This run uses the IHP SG13G2 PDK with a modified .lib file. The gates' delay, capacitance and power values were changed, so the results differ from those of the original IHP SG13G2. The other PDK files (.lef, .gds, wire RC) are unchanged.

`config.mk`:
```
export PLATFORM = ihp-sg13g2
export DESIGN_NAME = dmem_arbiter
export DESIGN_NICKNAME = d
export VERILOG_FILES = /design/src/rtl/dmem_arbiter.sv
export SDC_FILE = /design/constraint.sdc
export NUM_CORES = 1
export LEC_CHECK = 0
export BUFFER_PORTS_ARGS = -buffer_cell sg13g2_buf_2
export CAP_MARGIN = 30
export CORE_UTILIZATION = 40
export CTS_BUF_LIST = sg13g2_buf_8
export DETAILED_ROUTE_END_ITERATION = 16
export LIB_FILES = /design/modified/sg13g2_stdcell_typ_1p20V_25C.lib
export PLACE_DENSITY = 0.74
export SLEW_MARGIN = 5
export SYNTH_ARGS = -nofsm -noshare
export SYNTH_HDL_FRONTEND = slang
export SYNTH_SLANG_ARGS = --single-unit
```
`constraint.sdc`:
```
create_clock -name clk -period 0.8 [get_ports clk]
set_input_delay 0.04 -clock clk [delete_from_list [all_inputs] [get_ports clk]]
set_output_delay 0.04 -clock clk [all_outputs]
set_load 0.01 [all_outputs]
```
`src/rtl/dmem_arbiter.sv`:
```
// Two-port (fetch/data) arbiter sequencing requests onto one shared memory port, data-first priority.
// Optional fetch anti-starvation counter enabled by defining DMEM_ARB_FAIR_EN.
module dmem_arbiter #(
  parameter int ADDR_WIDTH = 32,
  parameter int DATA_WIDTH = 32,
  parameter int FAIR_LIMIT = 4
) (
  input  logic                  clk,
  input  logic                  rst,
  input  logic                  i_req,
  input  logic [ADDR_WIDTH-1:0] i_addr,
  output logic [DATA_WIDTH-1:0] i_rdata,
  output logic                  i_done,
  output logic                  i_stall,
  input  logic                  d_req,
  input  logic                  d_we,
  input  logic [3:0]            d_be,
  input  logic [ADDR_WIDTH-1:0] d_addr,
  input  logic [DATA_WIDTH-1:0] d_wdata,
  output logic [DATA_WIDTH-1:0] d_rdata,
  output logic                  d_done,
  output logic                  d_stall,
  output logic                  mem_req,
  output logic                  mem_we,
  output logic [3:0]            mem_be,
  output logic [ADDR_WIDTH-1:0] mem_addr,
  output logic [DATA_WIDTH-1:0] mem_wdata,
  input  logic                  mem_ready,
  input  logic [DATA_WIDTH-1:0] mem_rdata
);

  typedef enum logic [1:0] {
    IDLE   = 2'd0,
    BUSY_I = 2'd1,
    BUSY_D = 2'd2
  } state_t;

  state_t                state_q, state_d;
  logic [ADDR_WIDTH-1:0] addr_q, addr_d;
  logic                  we_q, we_d;
  logic [3:0]            be_q, be_d;
  logic [DATA_WIDTH-1:0] wdata_q, wdata_d;
  logic [DATA_WIDTH-1:0] i_rdata_q, i_rdata_d;
  logic [DATA_WIDTH-1:0] d_rdata_q, d_rdata_d;
  logic                  i_done_q, i_done_d;
  logic                  d_done_q, d_done_d;

  logic i_elig, d_elig, fetch_first, grant_i, grant_d;

  // A port whose completion pulse is visible this cycle must not be re-granted.
  assign i_elig  = i_req & ~i_done_q;
  assign d_elig  = d_req & ~d_done_q;
  assign grant_d = (state_q == IDLE) & d_elig & ~fetch_first;
  assign grant_i = (state_q == IDLE) & i_elig & ~grant_d;

`ifdef DMEM_ARB_FAIR_EN
  localparam logic [2:0] FAIR_LIM3 = FAIR_LIMIT[2:0];
  logic [2:0] fair_cnt_q, fair_cnt_d;

  assign fetch_first = (fair_cnt_q == FAIR_LIM3) & i_elig;

  always_comb begin
    fair_cnt_d = fair_cnt_q;
    if (grant_i) begin
      fair_cnt_d = 3'd0;
    end else if (grant_d) begin
      if (!i_req) begin
        fair_cnt_d = 3'd0;
      end else if (fair_cnt_q != 3'd7) begin
        fair_cnt_d = fair_cnt_q + 3'd1;
      end
    end
  end

  always_ff @(posedge clk) begin
    if (rst) fair_cnt_q <= 3'd0;
    else     fair_cnt_q <= fair_cnt_d;
  end
`else
  assign fetch_first = 1'b0;
`endif

  always_comb begin
    state_d   = state_q;
    addr_d    = addr_q;
    we_d      = we_q;
    be_d      = be_q;
    wdata_d   = wdata_q;
    i_rdata_d = i_rdata_q;
    d_rdata_d = d_rdata_q;
    i_done_d  = 1'b0;
    d_done_d  = 1'b0;
    case (state_q)
      IDLE: begin
        if (grant_d) begin
          state_d = BUSY_D;
          addr_d  = d_addr;
          we_d    = d_we;
          be_d    = d_be;
          wdata_d = d_wdata;
        end else if (grant_i) begin
          state_d = BUSY_I;
          addr_d  = i_addr;
          we_d    = 1'b0;
          be_d    = 4'hF;
          wdata_d = '0;
        end
      end
      BUSY_I: begin
        if (mem_ready) begin
          i_rdata_d = mem_rdata;
          i_done_d  = 1'b1;
          state_d   = IDLE;
        end
      end
      BUSY_D: begin
        if (mem_ready) begin
          d_rdata_d = mem_rdata;
          d_done_d  = 1'b1;
          state_d   = IDLE;
        end
      end
      default: state_d = IDLE;
    endcase
  end

  always_ff @(posedge clk) begin
    if (rst) begin
      state_q   <= IDLE;
      addr_q    <= '0;
      we_q      <= 1'b0;
      be_q      <= 4'h0;
      wdata_q   <= '0;
      i_rdata_q <= '0;
      d_rdata_q <= '0;
      i_done_q  <= 1'b0;
      d_done_q  <= 1'b0;
    end else begin
      state_q   <= state_d;
      addr_q    <= addr_d;
      we_q      <= we_d;
      be_q      <= be_d;
      wdata_q   <= wdata_d;
      i_rdata_q <= i_rdata_d;
      d_rdata_q <= d_rdata_d;
      i_done_q  <= i_done_d;
      d_done_q  <= d_done_d;
    end
  end

  assign mem_req   = (state_q != IDLE);
  assign mem_we    = we_q;
  assign mem_be    = be_q;
  assign mem_addr  = addr_q;
  assign mem_wdata = wdata_q;
  assign i_rdata   = i_rdata_q;
  assign d_rdata   = d_rdata_q;
  assign i_done    = i_done_q;
  assign d_done    = d_done_q;
  assign i_stall   = i_req & ~i_done_q;
  assign d_stall   = d_req & ~d_done_q;

endmodule
```
`ihp-sg13g2_excerpts/config.mk`:
```
# Excerpt of ihp-sg13g2/config.mk
# The design's config.mk overrides what is set with ?=.
export DONT_USE_CELLS += \
sg13g2_lgcp_1 \
sg13g2_sighold \
sg13g2_slgcp_1 \
sg13g2_dfrbp_2
export CORE_MARGIN ?= 17.5
export PLACE_DENSITY ?= 0.65
export MIN_ROUTING_LAYER    ?= Metal2
export MAX_ROUTING_LAYER    ?= Metal5
```
`ihp-sg13g2_excerpts/tech.lef`:
```
# Excerpt of ihp-sg13g2/lef/sg13g2_tech.lef
LAYER Metal1
  TYPE ROUTING ;
  DIRECTION HORIZONTAL ;
  PITCH 0.42 ;
  WIDTH 0.16 ;
END Metal1
LAYER Metal2
  TYPE ROUTING ;
  DIRECTION VERTICAL ;
  PITCH 0.48 ;
  WIDTH 0.20 ;
END Metal2
LAYER Metal3
  TYPE ROUTING ;
  DIRECTION HORIZONTAL ;
  PITCH 0.42 ;
  WIDTH 0.20 ;
END Metal3
LAYER Metal4
  TYPE ROUTING ;
  DIRECTION VERTICAL ;
  PITCH 0.48 ;
  WIDTH 0.20 ;
END Metal4
LAYER Metal5
  TYPE ROUTING ;
  DIRECTION HORIZONTAL ;
  PITCH 0.42 ;
  WIDTH 0.20 ;
END Metal5
# Excerpt of ihp-sg13g2/lef/sg13g2_stdcell.lef
SITE CoreSite
  CLASS CORE ;
  SIZE 0.48 BY 3.78 ;
END CoreSite
```
`ihp-sg13g2_excerpts/setRC.tcl`:
```
# Excerpt of ihp-sg13g2/setRC.tcl
# kohm/um and pF/um, for estimates until the routed wires are extracted.
set_layer_rc -layer Metal2 -resistance 2.53519E-03 -capacitance 1.69121E-04
set_layer_rc -layer Metal3 -resistance 1.54329E-03 -capacitance 1.82832E-04
set_layer_rc -layer Metal4 -resistance 6.31424E-04 -capacitance 1.66454E-04
set_layer_rc -layer Metal5 -resistance 6.84051E-04 -capacitance 8.57431E-05
set_wire_rc -signal -resistance 2.07259E-03 -capacitance 1.73072E-04
set_wire_rc -clock -resistance 2.48603E-03 -capacitance 1.44812E-04
```
`ihp-sg13g2_excerpts/modified/cells.lib`:
```
/* Modified .lib (not the original IHP SG13G2 values) */
/* An excerpt, not the whole library; the values are the modified ones that the flow read. It holds,
   for a selection of cell families, the type with the most instances after synthesis of run 1. It
   also covers part of the worst setup path after layout of run 1. Delay tables are given for some
   arcs of that path, cut to the rows and columns near its slews and loads. Of an arc's conditions,
   only those that set its delay on the path are kept. The other tables are samples, cut to their
   first index points. Other cells, attributes and tables are omitted. */
/* /design/modified/sg13g2_stdcell_typ_1p20V_25C.lib (modified) */
library (sg13g2_stdcell_typ_1p20V_25C) {
  delay_model : table_lookup;
  capacitive_load_unit (1,pf);
  leakage_power_unit : "1pW";
  time_unit : "1ns";
  voltage_unit : "1V";
  input_threshold_pct_fall : 50;
  input_threshold_pct_rise : 50;
  nom_voltage : 1.2;
  output_threshold_pct_fall : 50;
  output_threshold_pct_rise : 50;
  slew_lower_threshold_pct_fall : 20;
  slew_lower_threshold_pct_rise : 20;
  slew_upper_threshold_pct_fall : 80;
  slew_upper_threshold_pct_rise : 80;
  power_lut_template (POWER_7x7ds1) {
    variable_1 : input_transition_time;
    variable_2 : total_output_net_capacitance;
  }
  lu_table_template (TIMING_DELAY_7x7ds1) {
    variable_1 : input_net_transition;
    variable_2 : total_output_net_capacitance;
  }
  power_lut_template (passive_POWER_7x1ds1) {
    variable_1 : input_transition_time;
  }
  cell (sg13g2_a21o_2) {
    area : 14.5152;
    pin (X) {
      direction : "output";
      function : "((A1*A2)+B1)";
      timing () {
        related_pin : "B1";
        timing_sense : positive_unate;
        timing_type : combinational;
        when : "(A1 * !A2)";
        cell_fall (TIMING_DELAY_7x7ds1) {
          index_1 ("0.0186, 0.0966");
          index_2 ("0.001, 0.0468");
          values ( \
            "0.0891213, 0.148599", \
            "0.115455, 0.175187" \
          );
        }
      }
    }
    pin (A1) {
      direction : "input";
      capacitance : 0.00226101;
      rise_capacitance : 0.00223442;
      fall_capacitance : 0.00228761;
    }
    pin (A2) {
      direction : "input";
      capacitance : 0.00225606;
      rise_capacitance : 0.00227717;
      fall_capacitance : 0.00223494;
    }
    pin (B1) {
      direction : "input";
      capacitance : 0.00214385;
      rise_capacitance : 0.00218031;
      fall_capacitance : 0.0021074;
    }
  }
  cell (sg13g2_a21oi_1) {
    area : 9.072;
    cell_leakage_power : 75.5548;
    pin (Y) {
      direction : "output";
      function : "!((A1*A2)+B1)";
    }
    pin (A1) {
      direction : "input";
      capacitance : 0.00235086;
      rise_capacitance : 0.00232902;
      fall_capacitance : 0.0023727;
    }
    pin (A2) {
      direction : "input";
      capacitance : 0.0023786;
      rise_capacitance : 0.00241474;
      fall_capacitance : 0.00234246;
    }
    pin (B1) {
      direction : "input";
      capacitance : 0.00224507;
      rise_capacitance : 0.00230006;
      fall_capacitance : 0.00219008;
    }
  }
  cell (sg13g2_and2_1) {
    area : 9.072;
    cell_leakage_power : 83.9421;
    pin (X) {
      direction : "output";
      function : "(A*B)";
      timing () {
        related_pin : "A";
        timing_sense : positive_unate;
        timing_type : combinational;
        cell_rise (TIMING_DELAY_7x7ds1) {
          index_1 ("0.0186, 0.0966");
          index_2 ("0.001, 0.0234, 0.039");
          values ( \
            "0.0338117, 0.0688918, 0.0911804", \
            "0.0502285, 0.085805, 0.108055" \
          );
        }
      }
    }
    pin (A) {
      direction : "input";
      capacitance : 0.00211032;
      rise_capacitance : 0.00211183;
      fall_capacitance : 0.00210881;
    }
    pin (B) {
      direction : "input";
      capacitance : 0.00210498;
      rise_capacitance : 0.00214928;
      fall_capacitance : 0.00206067;
    }
  }
  cell (sg13g2_buf_1) {
    area : 7.2576;
    cell_leakage_power : 125.761;
    pin (X) {
      direction : "output";
      function : "A";
    }
    pin (A) {
      direction : "input";
      capacitance : 0.00183335;
      rise_capacitance : 0.00185711;
      fall_capacitance : 0.00180958;
    }
  }
  cell (sg13g2_buf_2) {
    area : 9.072;
    pin (X) {
      direction : "output";
      function : "A";
      timing () {
        related_pin : "A";
        timing_sense : positive_unate;
        timing_type : combinational;
        cell_fall (TIMING_DELAY_7x7ds1) {
          index_1 ("0.0186, 0.0966");
          index_2 ("0.001, 0.0468");
          values ( \
            "0.0512801, 0.102957", \
            "0.0817561, 0.134525" \
          );
        }
      }
    }
    pin (A) {
      direction : "input";
      capacitance : 0.0021216;
      rise_capacitance : 0.00215703;
      fall_capacitance : 0.00208617;
    }
  }
  cell (sg13g2_dfrbpq_1) {
    area : 48.9888;
    cell_leakage_power : 306.31;
    pin (Q) {
      direction : "output";
      function : "IQ";
      timing () {
        related_pin : "CLK";
        timing_sense : non_unate;
        timing_type : rising_edge;
        cell_fall (TIMING_DELAY_7x7ds1) {
          index_1 ("0.0186, 0.0966");
          index_2 ("0.001, 0.0234");
          values ( \
            "0.107999, 0.146383", \
            "0.134326, 0.172797" \
          );
        }
      }
    }
    pin (CLK) {
      direction : "input";
      capacitance : 0.00243732;
      rise_capacitance : 0.00261303;
      fall_capacitance : 0.00223232;
      internal_power () {
        rise_power (passive_POWER_7x1ds1) {
          index_1 ("0.0186, 0.0966");
          values ( \
            "0.020547, 0.0198285" \
          );
        }
      }
    }
    pin (D) {
      direction : "input";
      capacitance : 0.00124927;
      rise_capacitance : 0.00124039;
      fall_capacitance : 0.00125815;
    }
    pin (RESET_B) {
      direction : "input";
      capacitance : 0.00447626;
      rise_capacitance : 0.004485;
      fall_capacitance : 0.00446897;
    }
    ff (IQ,IQN) {
      clear : "RESET_B'";
      clocked_on : "CLK";
      next_state : "D";
    }
  }
  cell (sg13g2_inv_1) {
    area : 5.4432;
    cell_leakage_power : 40.9521;
    pin (Y) {
      direction : "output";
      function : "!(A)";
      timing () {
        related_pin : "A";
        timing_sense : negative_unate;
        timing_type : combinational;
        cell_rise (TIMING_DELAY_7x7ds1) {
          index_1 ("0.0186, 0.0966, 0.174");
          index_2 ("0.001, 0.0234");
          values ( \
            "0.0164518, 0.0679175", \
            "0.0318667, 0.101903", \
            "0.0395674, 0.128824" \
          );
        }
      }
    }
    pin (A) {
      direction : "input";
      capacitance : 0.00240866;
      rise_capacitance : 0.00245213;
      fall_capacitance : 0.0023652;
    }
  }
  cell (sg13g2_mux2_1) {
    area : 18.144;
    cell_leakage_power : 199.535;
    pin (X) {
      direction : "output";
      function : "(!S*A0)+(S*A1)";
      timing () {
        related_pin : "A0";
        timing_sense : positive_unate;
        timing_type : combinational;
        cell_rise (TIMING_DELAY_7x7ds1) {
          index_1 ("0.0186, 0.0966, 0.174");
          index_2 ("0.001, 0.0234, 0.039");
          values ( \
            "0.043547, 0.0824729, 0.10694", \
            "0.0631221, 0.102231, 0.126752", \
            "0.0764428, 0.116044, 0.140644" \
          );
        }
      }
    }
    pin (A0) {
      direction : "input";
      capacitance : 0.00244688;
      rise_capacitance : 0.00248425;
      fall_capacitance : 0.00240951;
    }
    pin (A1) {
      direction : "input";
      capacitance : 0.00253846;
      rise_capacitance : 0.00257567;
      fall_capacitance : 0.00250124;
    }
    pin (S) {
      direction : "input";
      capacitance : 0.00444427;
      rise_capacitance : 0.004485;
      fall_capacitance : 0.00440355;
    }
  }
  cell (sg13g2_nand2_1) {
    area : 7.2576;
    cell_leakage_power : 57.6844;
    pin (Y) {
      direction : "output";
      function : "!(A*B)";
      timing () {
        related_pin : "A";
        timing_sense : negative_unate;
        timing_type : combinational;
        cell_rise (TIMING_DELAY_7x7ds1) {
          index_1 ("0.0186, 0.0966, 0.174");
          index_2 ("0.001, 0.0234");
          values ( \
            "0.0156754, 0.0599336", \
            "0.0301569, 0.089364", \
            "0.0373837, 0.112683" \
          );
        }
      }
      internal_power () {
        related_pin : "B";
        rise_power (POWER_7x7ds1) {
          index_1 ("0.0186, 0.0966, 0.174");
          index_2 ("0.001, 0.0234");
          values ( \
            "0.00245523, 0.00264093", \
            "0.00226322, 0.00246959", \
            "0.00240965, 0.00239197" \
          );
        }
      }
    }
    pin (A) {
      direction : "input";
      capacitance : 0.0024819;
      rise_capacitance : 0.00251777;
      fall_capacitance : 0.00244603;
    }
    pin (B) {
      direction : "input";
      capacitance : 0.00256118;
      rise_capacitance : 0.00266259;
      fall_capacitance : 0.00245977;
    }
  }
  cell (sg13g2_nor2_1) {
    area : 7.2576;
    cell_leakage_power : 84.582;
    pin (Y) {
      direction : "output";
      function : "!(A+B)";
      timing () {
        related_pin : "B";
        timing_sense : negative_unate;
        timing_type : combinational;
        cell_fall (TIMING_DELAY_7x7ds1) {
          index_1 ("0.0186, 0.0966");
          index_2 ("0.001, 0.0234");
          values ( \
            "0.0144795, 0.0486688", \
            "0.0285097, 0.0790555" \
          );
        }
      }
      internal_power () {
        related_pin : "B";
        rise_power (POWER_7x7ds1) {
          index_1 ("0.0186, 0.0966, 0.174");
          index_2 ("0.001, 0.0234");
          values ( \
            "0.00380024, 0.00451104", \
            "0.00365832, 0.00408012", \
            "0.00392048, 0.00404249" \
          );
        }
      }
    }
    pin (A) {
      direction : "input";
      capacitance : 0.00261498;
      rise_capacitance : 0.00259047;
      fall_capacitance : 0.00263949;
    }
    pin (B) {
      direction : "input";
      capacitance : 0.00251039;
      rise_capacitance : 0.00257378;
      fall_capacitance : 0.00244699;
    }
  }
  cell (sg13g2_or2_1) {
    area : 9.072;
    cell_leakage_power : 114.895;
    pin (X) {
      direction : "output";
      function : "(A+B)";
      timing () {
        related_pin : "A";
        timing_sense : positive_unate;
        timing_type : combinational;
        cell_fall (TIMING_DELAY_7x7ds1) {
          index_1 ("0.0186, 0.0966, 0.174");
          index_2 ("0.001, 0.0234");
          values ( \
            "0.0593461, 0.100721", \
            "0.0781363, 0.120037", \
            "0.0912608, 0.134239" \
          );
        }
      }
    }
    pin (A) {
      direction : "input";
      capacitance : 0.00244406;
      rise_capacitance : 0.00243471;
      fall_capacitance : 0.00245341;
    }
    pin (B) {
      direction : "input";
      capacitance : 0.00227415;
      rise_capacitance : 0.00232547;
      fall_capacitance : 0.00222282;
    }
  }
  cell (sg13g2_tiehi) {
    area : 7.2576;
    cell_leakage_power : 60.3887;
    pin (L_HI) {
      direction : "output";
      function : "1";
    }
  }
}
```
(results with the modified .lib)
[Yosys cells after proc, flatten, opt, wreduce, memory -nomap -nowiden]
Index checks and enable logic that the tools add are counted.
Operators by class
  equal/unequal tests: 4
  muxes and demuxes: 13
  bitwise operators: 10
  reductions and logical operators: 10
Operators by type and width (number)
  $mux W32: 4
  $mux W4: 2
  $reduce_and A2 Y1: 4
  $mux W2: 3
  $reduce_or A2 Y1: 3
  $and A1 B1 Y1: 5
  $not A1 Y1: 5
  $pmux W2 S2: 1
  $reduce_bool A2 Y1: 2
  $mux W1: 3
  $ne A3 B3 Y1 const B: 1
  $eq A2 B1 Y1 const B: 1
  $eq A2 B2 Y1 const B: 1
  $logic_not A2 Y1: 1
  $ne A2 B1 Y1 const B: 1
Storage, ports and cells
  flip-flop bits (word level): 137
  input port bits: 138
  logic and storage cells: 46

[Logic depth before layout (Yosys ltp)]
Gate-level depths: netlist of run 1.
  depth in word-level cells: 8
  depth in mapped cells: 9
  mapped depth without buffers: 5

[Worst setup path after synthesis of run 1]
Ideal clock, no wire load.
  path kind: register -> register
  from: reg state_q[1]
  to: reg addr_q[29] (netlist: mem_addr[29])
  library setup time: 0.083 ns
  data arrival time: 0.624 ns
  required time: 0.717 ns
  slack: 0.093 ns
  stages on the path, launching flop included: 10
  buffers on the path: 5
  clock period less this slack: 0.707 ns
  cell sequence: dfrbpq_1 > buf_8 > or2_1 > buf_4 > a21o_1 > buf_8 > buf_16 > buf_16 > nor2_1 > nor3_1
Between the ends
  longest elaborated chain between the ends: 6
  elaborated cells between the ends (all ways): 8
  those cells by class: mux: 1; bitwise: 4; reduce/logical: 3
RTL lines
  from (decl): RTL line 38  | state_t state_q, state_d;
  from (signal assigned): RTL line 139  | state_q <= state_d;
  $logic_not A2 Y1 *: RTL line 53, 54, 93
  $and A1 B1 Y1: RTL line 53  | assign grant_d = (state_q == IDLE) & d_elig & ~fetch_first;
  $not A1 Y1: RTL line 54  | assign grant_i = (state_q == IDLE) & i_elig & ~grant_d;
  $and A1 B1 Y1: RTL line 54
  $reduce_bool A2 Y1 (no line)
  $reduce_and A2 Y1 (no line)
  to (signal assigned): RTL line 140  | addr_q <= addr_d;
  to (decl): RTL line 39  | logic [ADDR_WIDTH-1:0] addr_q, addr_d;
Mark *: on every way between the ends. The rest lies on a longest branch, timed or not.
A chain may end at the register's enable or synchronous reset.

[Worst setup path in the final report of run 1]
  from: reg state_q[1]
  to: reg wdata_q[21] (netlist: mem_wdata[21])
Between the ends
  longest elaborated chain between the ends: 6
  elaborated cells between the ends (all ways): 8
  those cells by class: mux: 1; bitwise: 4; reduce/logical: 3
RTL lines
  $logic_not A2 Y1 *: RTL line 53, 54, 93
  $and A1 B1 Y1: RTL line 53
  $not A1 Y1: RTL line 54
  $and A1 B1 Y1: RTL line 54
  $reduce_bool A2 Y1 (no line)
  $reduce_and A2 Y1 (no line)
  to (signal assigned): RTL line 143  | wdata_q <= wdata_d;
  to (decl): RTL line 42  | logic [DATA_WIDTH-1:0] wdata_q, wdata_d;
Marked as above.

[Cells and area after synthesis of run 1, for the excerpt's cell types]
Cells by type
  dfrbpq_1: number 137, total area 6711.5 um^2
  nand2_1: number 131, total area 950.7 um^2
  nor2_1: number 89, total area 645.9 um^2
  a21oi_1: number 68, total area 616.9 um^2
  mux2_1: number 30, total area 544.3 um^2
  buf_1: number 20, total area 145.2 um^2
  buf_2: number 18, total area 163.3 um^2
  inv_1: number 11, total area 59.9 um^2
  and2_1: number 1, total area 9.1 um^2
  or2_1: number 1, total area 9.1 um^2
  tiehi: number 1, total area 7.3 um^2
  types not in the excerpt (14): number 100, total area 1210.7 um^2
  total: number 607, total area 11073.8 um^2

[Cell delays on the worst setup path of the routed design of run 1]
Extracted parasitics: loads include the wires, and delays are computed at the effective capacitance, not at the whole load.
Launch
  path kind: register -> register
  clock arrival at the launching flip-flop: 0.2303 ns
Arcs
  dfrbpq_1: timing arc CLK->Q, edges rise->fall, input wire delay 0.0000 ns, slew at the input 0.0189 ns, fanout 6, load capacitance 0.0199 pF, arc delay 0.1403 ns
  or2_1: timing arc A->X, edges fall->fall, input wire delay 0.0002 ns, slew at the input 0.0481 ns, fanout 5, load capacitance 0.0203 pF, arc delay 0.1022 ns
  a21o_2: timing arc B1->X, edges fall->fall, input wire delay 0.0001 ns, slew at the input 0.0509 ns, fanout 6, load capacitance 0.0245 pF, arc delay 0.1303 ns
  buf_4: timing arc A->X, edges fall->fall, input wire delay 0.0005 ns, slew at the input 0.0477 ns, fanout 7, load capacitance 0.0337 pF, arc delay 0.0830 ns
  buf_2: timing arc A->X, edges fall->fall, input wire delay 0.0004 ns, slew at the input 0.0334 ns, fanout 6, load capacitance 0.0289 pF, arc delay 0.0886 ns
  a22oi_1: timing arc A2->Y, edges fall->rise, input wire delay 0.0003 ns, slew at the input 0.0472 ns, fanout 1, load capacitance 0.0068 pF, arc delay 0.0822 ns
  nor2_1: timing arc B->Y, edges rise->fall, input wire delay 0.0001 ns, slew at the input 0.0788 ns, fanout 1, load capacitance 0.0019 pF, arc delay 0.0273 ns
At the end point
  data arrival time: 0.8857 ns
  required time: 0.9511 ns
  slack: 0.0654 ns

(results with the modified .lib)
==> metrics.md, run 1 <==
| Metric | Value |
|---|---|
| Post-DRT Antenna Nets | 0 |
| Dpl hpwl | 23000 um |
| DR pass1 iterations | 4 |
| Tightest Pin Transition | 0.178 ns |
| Synth Warn # | 1 |
| Largest net degree at the start of global routing | 17 |
| Layout area overhead | 62.2% |
| Starting density of the core | 0.410 |
| Top cells by count, synth | dfrbpq_1, nand2_1, nor2_1 |
| Cell Int Power | 28.5 mW |
| Num rows | 43 |
| Die Y-Extent | 201 um |
| Post-synthesis sequential area ratio | 0.606 |
| Worst-path fanout max | 7 |
| Area of the die | 0.0406 mm^2 |
| Unrepaired setup endpoints after global routing | false |
| # Taps | 0 |
| Fillers | between 1000 and 1500 |
| Clock power frac | 0.326 |
| R2r setup slk | between 0.06 and 0.07 ns |
| ANT cells | 0 |
| Flop and latch count out of synthesis | 137 |
| Worst skew pair latency | approximately 0.23 ns |
| Top-area cell type share of the netlist area | 0.606 |
| Syn Std Cell Area | 0.0111 mm^2 |
| Failing checks | fanout limit |
| Power Density | 1760 mW/mm^2 |
| Ys flop type | dfrbpq_1 |
| Worst Path Required | 0.95 ns |
| Placement Setup Slack | about 0.012 ns |
| Status | complete, but fails checks |
| Aggregate global-route resource usage | 0.112 |
| Layout cell share with drive strength beyond 1 | 0.288 |
| Setup TNS | 0 ns |
| Max Fclk | 1.36 GHz |
| Routed WL | approximately 35000 um |
| # H-tree levels | 5 |
| Dominant cells by area after synthesis | dfrbpq_1, nand2_1, nor2_1 |
| First-pass GRT wire length | 50100 um |
| Final setup vio count | 0 |
| CP Capture Type | flip-flop |
| Max incr delay on CP | 0.14 ns |
| Cell Chain, Critical Path | or2_1 > a21o_2 > buf_4 > buf_2 > a22oi_1 > nor2_1 |
| Combinational share of power | 0.092 |
| Max VDD drop | 0.0301 V |
| Post-route setup slack | 0.0654 ns |
| Slew HR | 0.929 |
| Root Buffer | buf_8 |
| CP Launch Type | flip-flop |
| GR Overflow Total | 0 |
| Core Area | 0.0270 mm^2 |
| Initial antenna violation count | 0 |
| Max-cap viol count | 0 |
| Via count | 6597 |
| CTS tree | done |
| Critical Path AT | slightly below 0.9 ns |
| I/O Pins | approximately 280 |
| Minimum clock period | 0.735 ns |
| Number of vias per cell | 5.33 |
| # port buffers | 275 |
| Hold WC Path Type | input port to flip-flop |
| Cells after Synth | 607 |
| Syn Area/Cell | 18.2 um^2 |
| Most numerous cell in the Yosys netlist | dfrbpq_1 |
| Setup CP Type | flip-flop to flip-flop |
| Sw Ratio | 0.0992 |
| Leak | 726 nW |
| Period Utilization, post-route | 0.918 |
| Max clock buf depth | 3 |
| Final net count | approximately 1400 |
| Cell variety after synth | 25 |
| Routed length per instance | 28.0 um |
| Vias in the first global route | 6760 |
| # DRC | 0 |
| Worst-path cell with the longest stage delay | dfrbpq_1 |
| Reg power frac | 0.581 |
| Die X | 201 um |
| Clk slew on worst S/H paths | 0.02 ns |
| Clock tree sinks | approximately 140 |
| Final setup skew | ~0.005 ns |
| DR iter-0 viols | about 380 |
| Switch Pwr | 3.14 mW |
| Num CTS Buffers | 49 |
| Fin. Hold Viols | 0 |
| GP Congestion | roughly 0.55 |
| Largest area contributor in the synthesized netlist | dfrbpq_1 |
| Fin. max-slew vios | 0 |
| Max-fanout violation count | 1 |
==> worst paths after layout <==
check | to | startpoint | depth (start not counted)
max | mem_wdata[21] | state_q[1] | 6
min | state_q[0] | mem_ready | 4
max reg2reg | mem_wdata[21] | state_q[1] | 6
min reg2reg | i_rdata[10] | i_rdata[10] | 2
==> worst max-delay path: cells and delay by family (launching register included) <==
family	cells	cell delay, ns
and+or+nand+nor	2	0.13
DFF	1	0.14
buffers and inverters	2	0.17
AOI/OAI and AO/OA	2	0.21
==> sequential cells by signal, summed over array words and instances, names as in the netlist <==
name	cells
mem_wdata	32
state_q	2
d_rdata	32
mem_be	4
mem_we	1
i_rdata	32
d_done	1
mem_addr	32
i_done	1
==> timing repair <==
item                                    in CTS  in global routing
endpoints found under the hold margin      131                  2
setup buffers                                0                  3
endpoints found under the setup margin       3                 72
hold buffers                               130                  2
resized for setup                            5                 11
pin swaps                                    0                  2
==> power groups by stage <==
| stage | Clock, mW | Combinational, mW | Sequential, mW |
|---|---|---|---|
| global route | 10.7 | 3.10 | 18.4 |
| detailed placement | 0 | 2.10 | 18.5 |
| floorplan | 0 | 1.10 | 18.5 |
| global placement | 0 | 2.08 | 18.5 |
| finish | 10.3 | 2.92 | 18.4 |
| CTS | 10.4 | 2.80 | 18.4 |
==> layout by cell type (no fill, tap or decap) <==
master         count
nand3b_1           1
nor3_2             1
inv_1             20
dlygate4sd3_1    132
a21o_2             1
nand2_1          130
a22oi_1           35
or2_1              1
nor2b_1            1
nor2_2             9
nand2b_1           1
buf_8             50
nand2b_2           1
and2_1             1
a221oi_1           4
mux2_1            30
tiehi            137
nand2_2            1
a21oi_2            1
dfrbpq_1         137
nor3_1            32
a21oi_1           68
inv_4              1
nor2_1            89
buf_1             62
buf_4              3
buf_2            288
==> layer usage <==
layer / track usage / wire (um)
Metal2: 0.291 / 18700
Metal3: 0.154 / 13500
Metal4: 0.0197 / 2510
Metal5: 0 / 0
==> stage by stage <==
| stage | power, mW | hold WS, ns | instance area [um^2] | cells | utilization |
|---|---|---|---|---|---|
| finish | 31.6 | 0.0163 | 18000 | 1237 | 0.665 |
| global route | 32.2 | 0.00323 | 18000 | 1237 | 0.665 |
| CTS | 31.6 | 0.000597 | 17900 | 1232 | 0.662 |
| detailed placement | 20.6 | 0.168 | 14500 | 1044 | 0.538 |
| global placement | 20.5 | 0.167 | 14500 | 1043 | 0.538 |
| floorplan | 19.6 | 0.110 | 12100 | 743 | - |
==> final cells by class <==
cell class | count | area [um^2] | share of cell area
clock buffer | 49 | 1160 | 0.0643
clock inverter | 9 | 49.0 | 0.00273
inverter | 12 | 70.8 | 0.00394
multi-input combinational | 407 | 3700 | 0.206
sequential | 137 | 6710 | 0.374
tie | 137 | 994 | 0.0553
timing repair buffer | 486 | 5290 | 0.294
==> logic make-up after synthesis <==
group | share of synthesized area
buffers and inverters | 0.0605
flip-flops | 0.606
multiplexers | 0.0492
other | 0.000655
AO/OA/AOI/OAI | 0.0977
AND/OR/NAND/NOR | 0.186
Note: power is estimated with default switching activity, not from simulation.
==> inputs of run 2 (changes only) <==
ABC_AREA = 1   (was not set)
CORE_UTILIZATION = 50   (was 40)
PLACE_DENSITY = 0.87   (was 0.74)
(results with the modified .lib)
==> run 2 against run 1 <==
The run still ends with fanout limit unresolved. Critical path depth is 1 higher. Count of clock-buffer cells in the layout unchanged. Clock power hardly changed. Hold slack hardly changed. Synthesized cell count up 22%. First-iteration DRC count is 48% higher. Utilization up 9.0 points. Critical path type unchanged. Critical endpoint is now mem_wdata[5]. Largest cell class unchanged. Largest power group unchanged.
==> metrics.md, run 2 <==
| Metric | Value |
|---|---|
| Status | complete, but fails checks |
| Failing checks | fanout limit |
| Setup TNS | 0 ns |
| Critical Path Stages | 7 |
| Largest area contributor in the synthesized netlist | dfrbpq_1 |
| Routed WL | roughly 40000 um |
| R2R depth | 7 |
| Core Area | 0.0245 mm^2 |
| Layout cell share with drive strength beyond 1 | 0.387 |
| Aggregate global-route resource usage | 0.129 |
| CP Capture Type | flip-flop |
| GP Congestion | 0.582 |
| WL Metal3 | 15400 um |
| Synth Warn # | 1 |
| Top-area cell type share of the netlist area | 0.532 |
| Commonest non-fill, non-tap cell in the layout | buf_2 |
| Die Y-Extent | 194 um |
| Worst-path fanout max | 8 |
| Root Buffer | buf_8 |
| Area of the die | 0.0376 mm^2 |
| Clock tree sinks | approximately 140 |
| # Taps | 0 |
| Die X | ~190 um |
| Largest net degree at the start of global routing | 17 |
| Initial antenna violation count | 0 |
| First-pass GRT wire length | around 55000 um |
| Flop and latch count out of synthesis | 137 |
| Clk slew on worst S/H paths | 0.02 ns |
| Cells after Synth | 742 |
| Metal2 wire length | approximately 20000 um |
| Cell Chain, Critical Path | nor2_2 > nand2_2 > buf_4 > inv_2 > buf_4 > nand2_1 > a21oi_1 |
| Final net count | 1457 |
| Most frequent cells in the layout | buf_2, dfrbpq_1, tiehi |
| Unrepaired setup endpoints after global routing | true |
| Max VDD drop | 0.0288 V |
| FF+latch area | around 0.0067 mm^2 |
| Worst Path Required | around 0.94 ns |
| Max-fanout violation count | 1 |
| # port buffers | about 280 |
| Dpl hpwl | ~25000 um |
| Fillers | 921 |
| Tightest Pin Transition | 0.191 ns |
| Routed length per instance | 29.3 um |
| Critical R2R Capture | mem_wdata[5] |
| Leak | 556 nW |
| Minimum clock period | just under 0.8 ns |
| Hold WC Path Type | input port to flip-flop |
| Vias in the first global route | 7053 |
| Final setup vio count | 0 |
| Layout area overhead | 47.0% |
| Syn Std Cell Area | approximately 0.013 mm^2 |
| Slew HR | 0.924 |
| Most numerous cell in the Yosys netlist | dfrbpq_1 |
| Worst Min Path Start | i_addr[1] |
| Power Density | about 1800 mW/mm^2 |
| Max-cap viol count | 0 |
| Ys flop type | dfrbpq_1 |
| Max incr delay on CP | 0.14 ns |
| Critical path origin | state_q[1] |
| Number of buffer and inverter stages on the critical path | 3 |
| Syn Area/Cell | between 15 and 20 um^2 |
| Post-DRT Antenna Nets | 0 |
| Max Fclk | 1.27 GHz |
| Starting density of the core | 0.514 |
| Max clock buf depth | 3 |
| Critical Path AT | between 0.9 and 1 ns |
| Num rows | 41 |
| Tightest hold margin | 0.0160 ns |
| FF-to-FF Start | state_q[1] |
| Fin. Hold Viols | 0 |
| Worst setup endpoint | mem_wdata[5] |
| I/O Pins | 276 |
| Num CTS Buffers | 49 |
| # H-tree levels | 5 |
| # DRC | 0 |
| Fin. max-slew vios | 0 |
| Dominant cells by area after synthesis | dfrbpq_1, nor2b_2, a21oi_1 |
| DR iter-0 viols | 568 |
| Number of vias per cell | 5.53 |
| Via count | 7339 |
| Post-synthesis sequential area ratio | 0.532 |
| Top cells by count, synth | dfrbpq_1, a21oi_1, nand2_1 |
| Period Utilization, post-route | 0.983 |
| Worst skew pair latency | 0.23 ns |
| CTS tree | done |
| Metal4 wire length | 3090 um |
| CP Launch Type | flip-flop |
| GR Overflow Total | 0 |
| Setup CP Type | flip-flop to flip-flop |
| Placement Setup Slack | 0.00206 ns |
| Most frequent CP cell | buf_4 |
| DR pass1 iterations | 5 |
| Cell variety after synth | 23 |
| Post-route setup slack | about 0.014 ns |
| Final setup skew | 0.00430 ns |
| R2r setup slk | 0.01 ns |
| Area of the multi-input gates | 0.00460 mm^2 |
| ANT cells | 0 |
| Critical path's top delay family | buffers and inverters |
| Worst-path cell with the longest stage delay | dfrbpq_1 |
run 2: cell types whose count changed in the layout (fill, tap and decap cells not counted), sizes merged, moves of 31 or more:
| cell | delta |
|---|---|
| nor2b | +93 |
| dlygate4sd3 | -58 |
| nor2 | -82 |
| inv | +60 |
| nand3 | +31 |
| a22oi | -35 |
| o21ai | +64 |
run 2: per-stage QoR:
stage | util | instance area [um^2] | cells | power, mW
2_1_floorplan | - | 13600 | 878 | 20.7
3_3_place_gp | 0.648 | 15900 | 1191 | 21.5
3_5_place_dp | 0.648 | 15900 | 1191 | 21.5
4_1_cts | 0.747 | 18300 | 1324 | 32.2
5_1_grt | 0.755 | 18500 | 1326 | 33.2
6_report | 0.755 | 18500 | 1326 | 32.6
run 2: cells by family (layout without fill, tap and decap cells):
group                  after synthesis  after routing  synth area share
AND/OR/NAND/NOR                    314            314             0.248
AO/OA/AOI/OAI                      162            162             0.117
other                                1            137          0.000576
flip-flops                         137            137             0.532
buffers and inverters              128            576             0.103
run 2: layer usage:
metal | global-route usage | vias up | part of all wire
Metal1 | - | 3502 | -
Metal2 | 0.348 | 3390 | 0.52
Metal3 | 0.180 | 439 | 0.40
Metal4 | 0.00759 | 8 | 0.080
Metal5 | 0 | - | 0.00051
run 2: final cells by class:
class / instances / area share
repair buffers: 446 / 0.250
tie cells: 137 / 0.0536
clock buffers: 49 / 0.0624
multi-input cells: 476 / 0.248
flip-flops and latches: 137 / 0.362
clock inverters: 9 / 0.00264
inverters: 72 / 0.0213
run 2: where the power goes:
group          switching (mW)  internal, mW
Combinational            1.31          2.27
Sequential              0.186          18.4
Clock                    2.10          8.30
run 2: worst min-delay path by stage:
stage,end,cells after the start
final,mem_addr[1],5
after global routing,mem_addr[22],5
after CTS,mem_addr[2],5
after detailed placement,mem_be[2],3
after global placement,mem_be[0],3
after floorplan,mem_be[0],2
run 2: worst min-delay path, cell delays in order:
cell and delay (ns):
buf_2 0.05, inv_1 0.02, nor3_1 0.02, nor3_1 0.06, nor2_1 0.02
run 2: repair_timing:
action,4_1_cts,5_1_grt
pin swaps,0,2
hold buffers,75,0
gates resized for setup,4,41
cloned,0,0
setup buffers,0,2
hold endpoints to repair,106,0
endpoints found under the setup margin,3,98
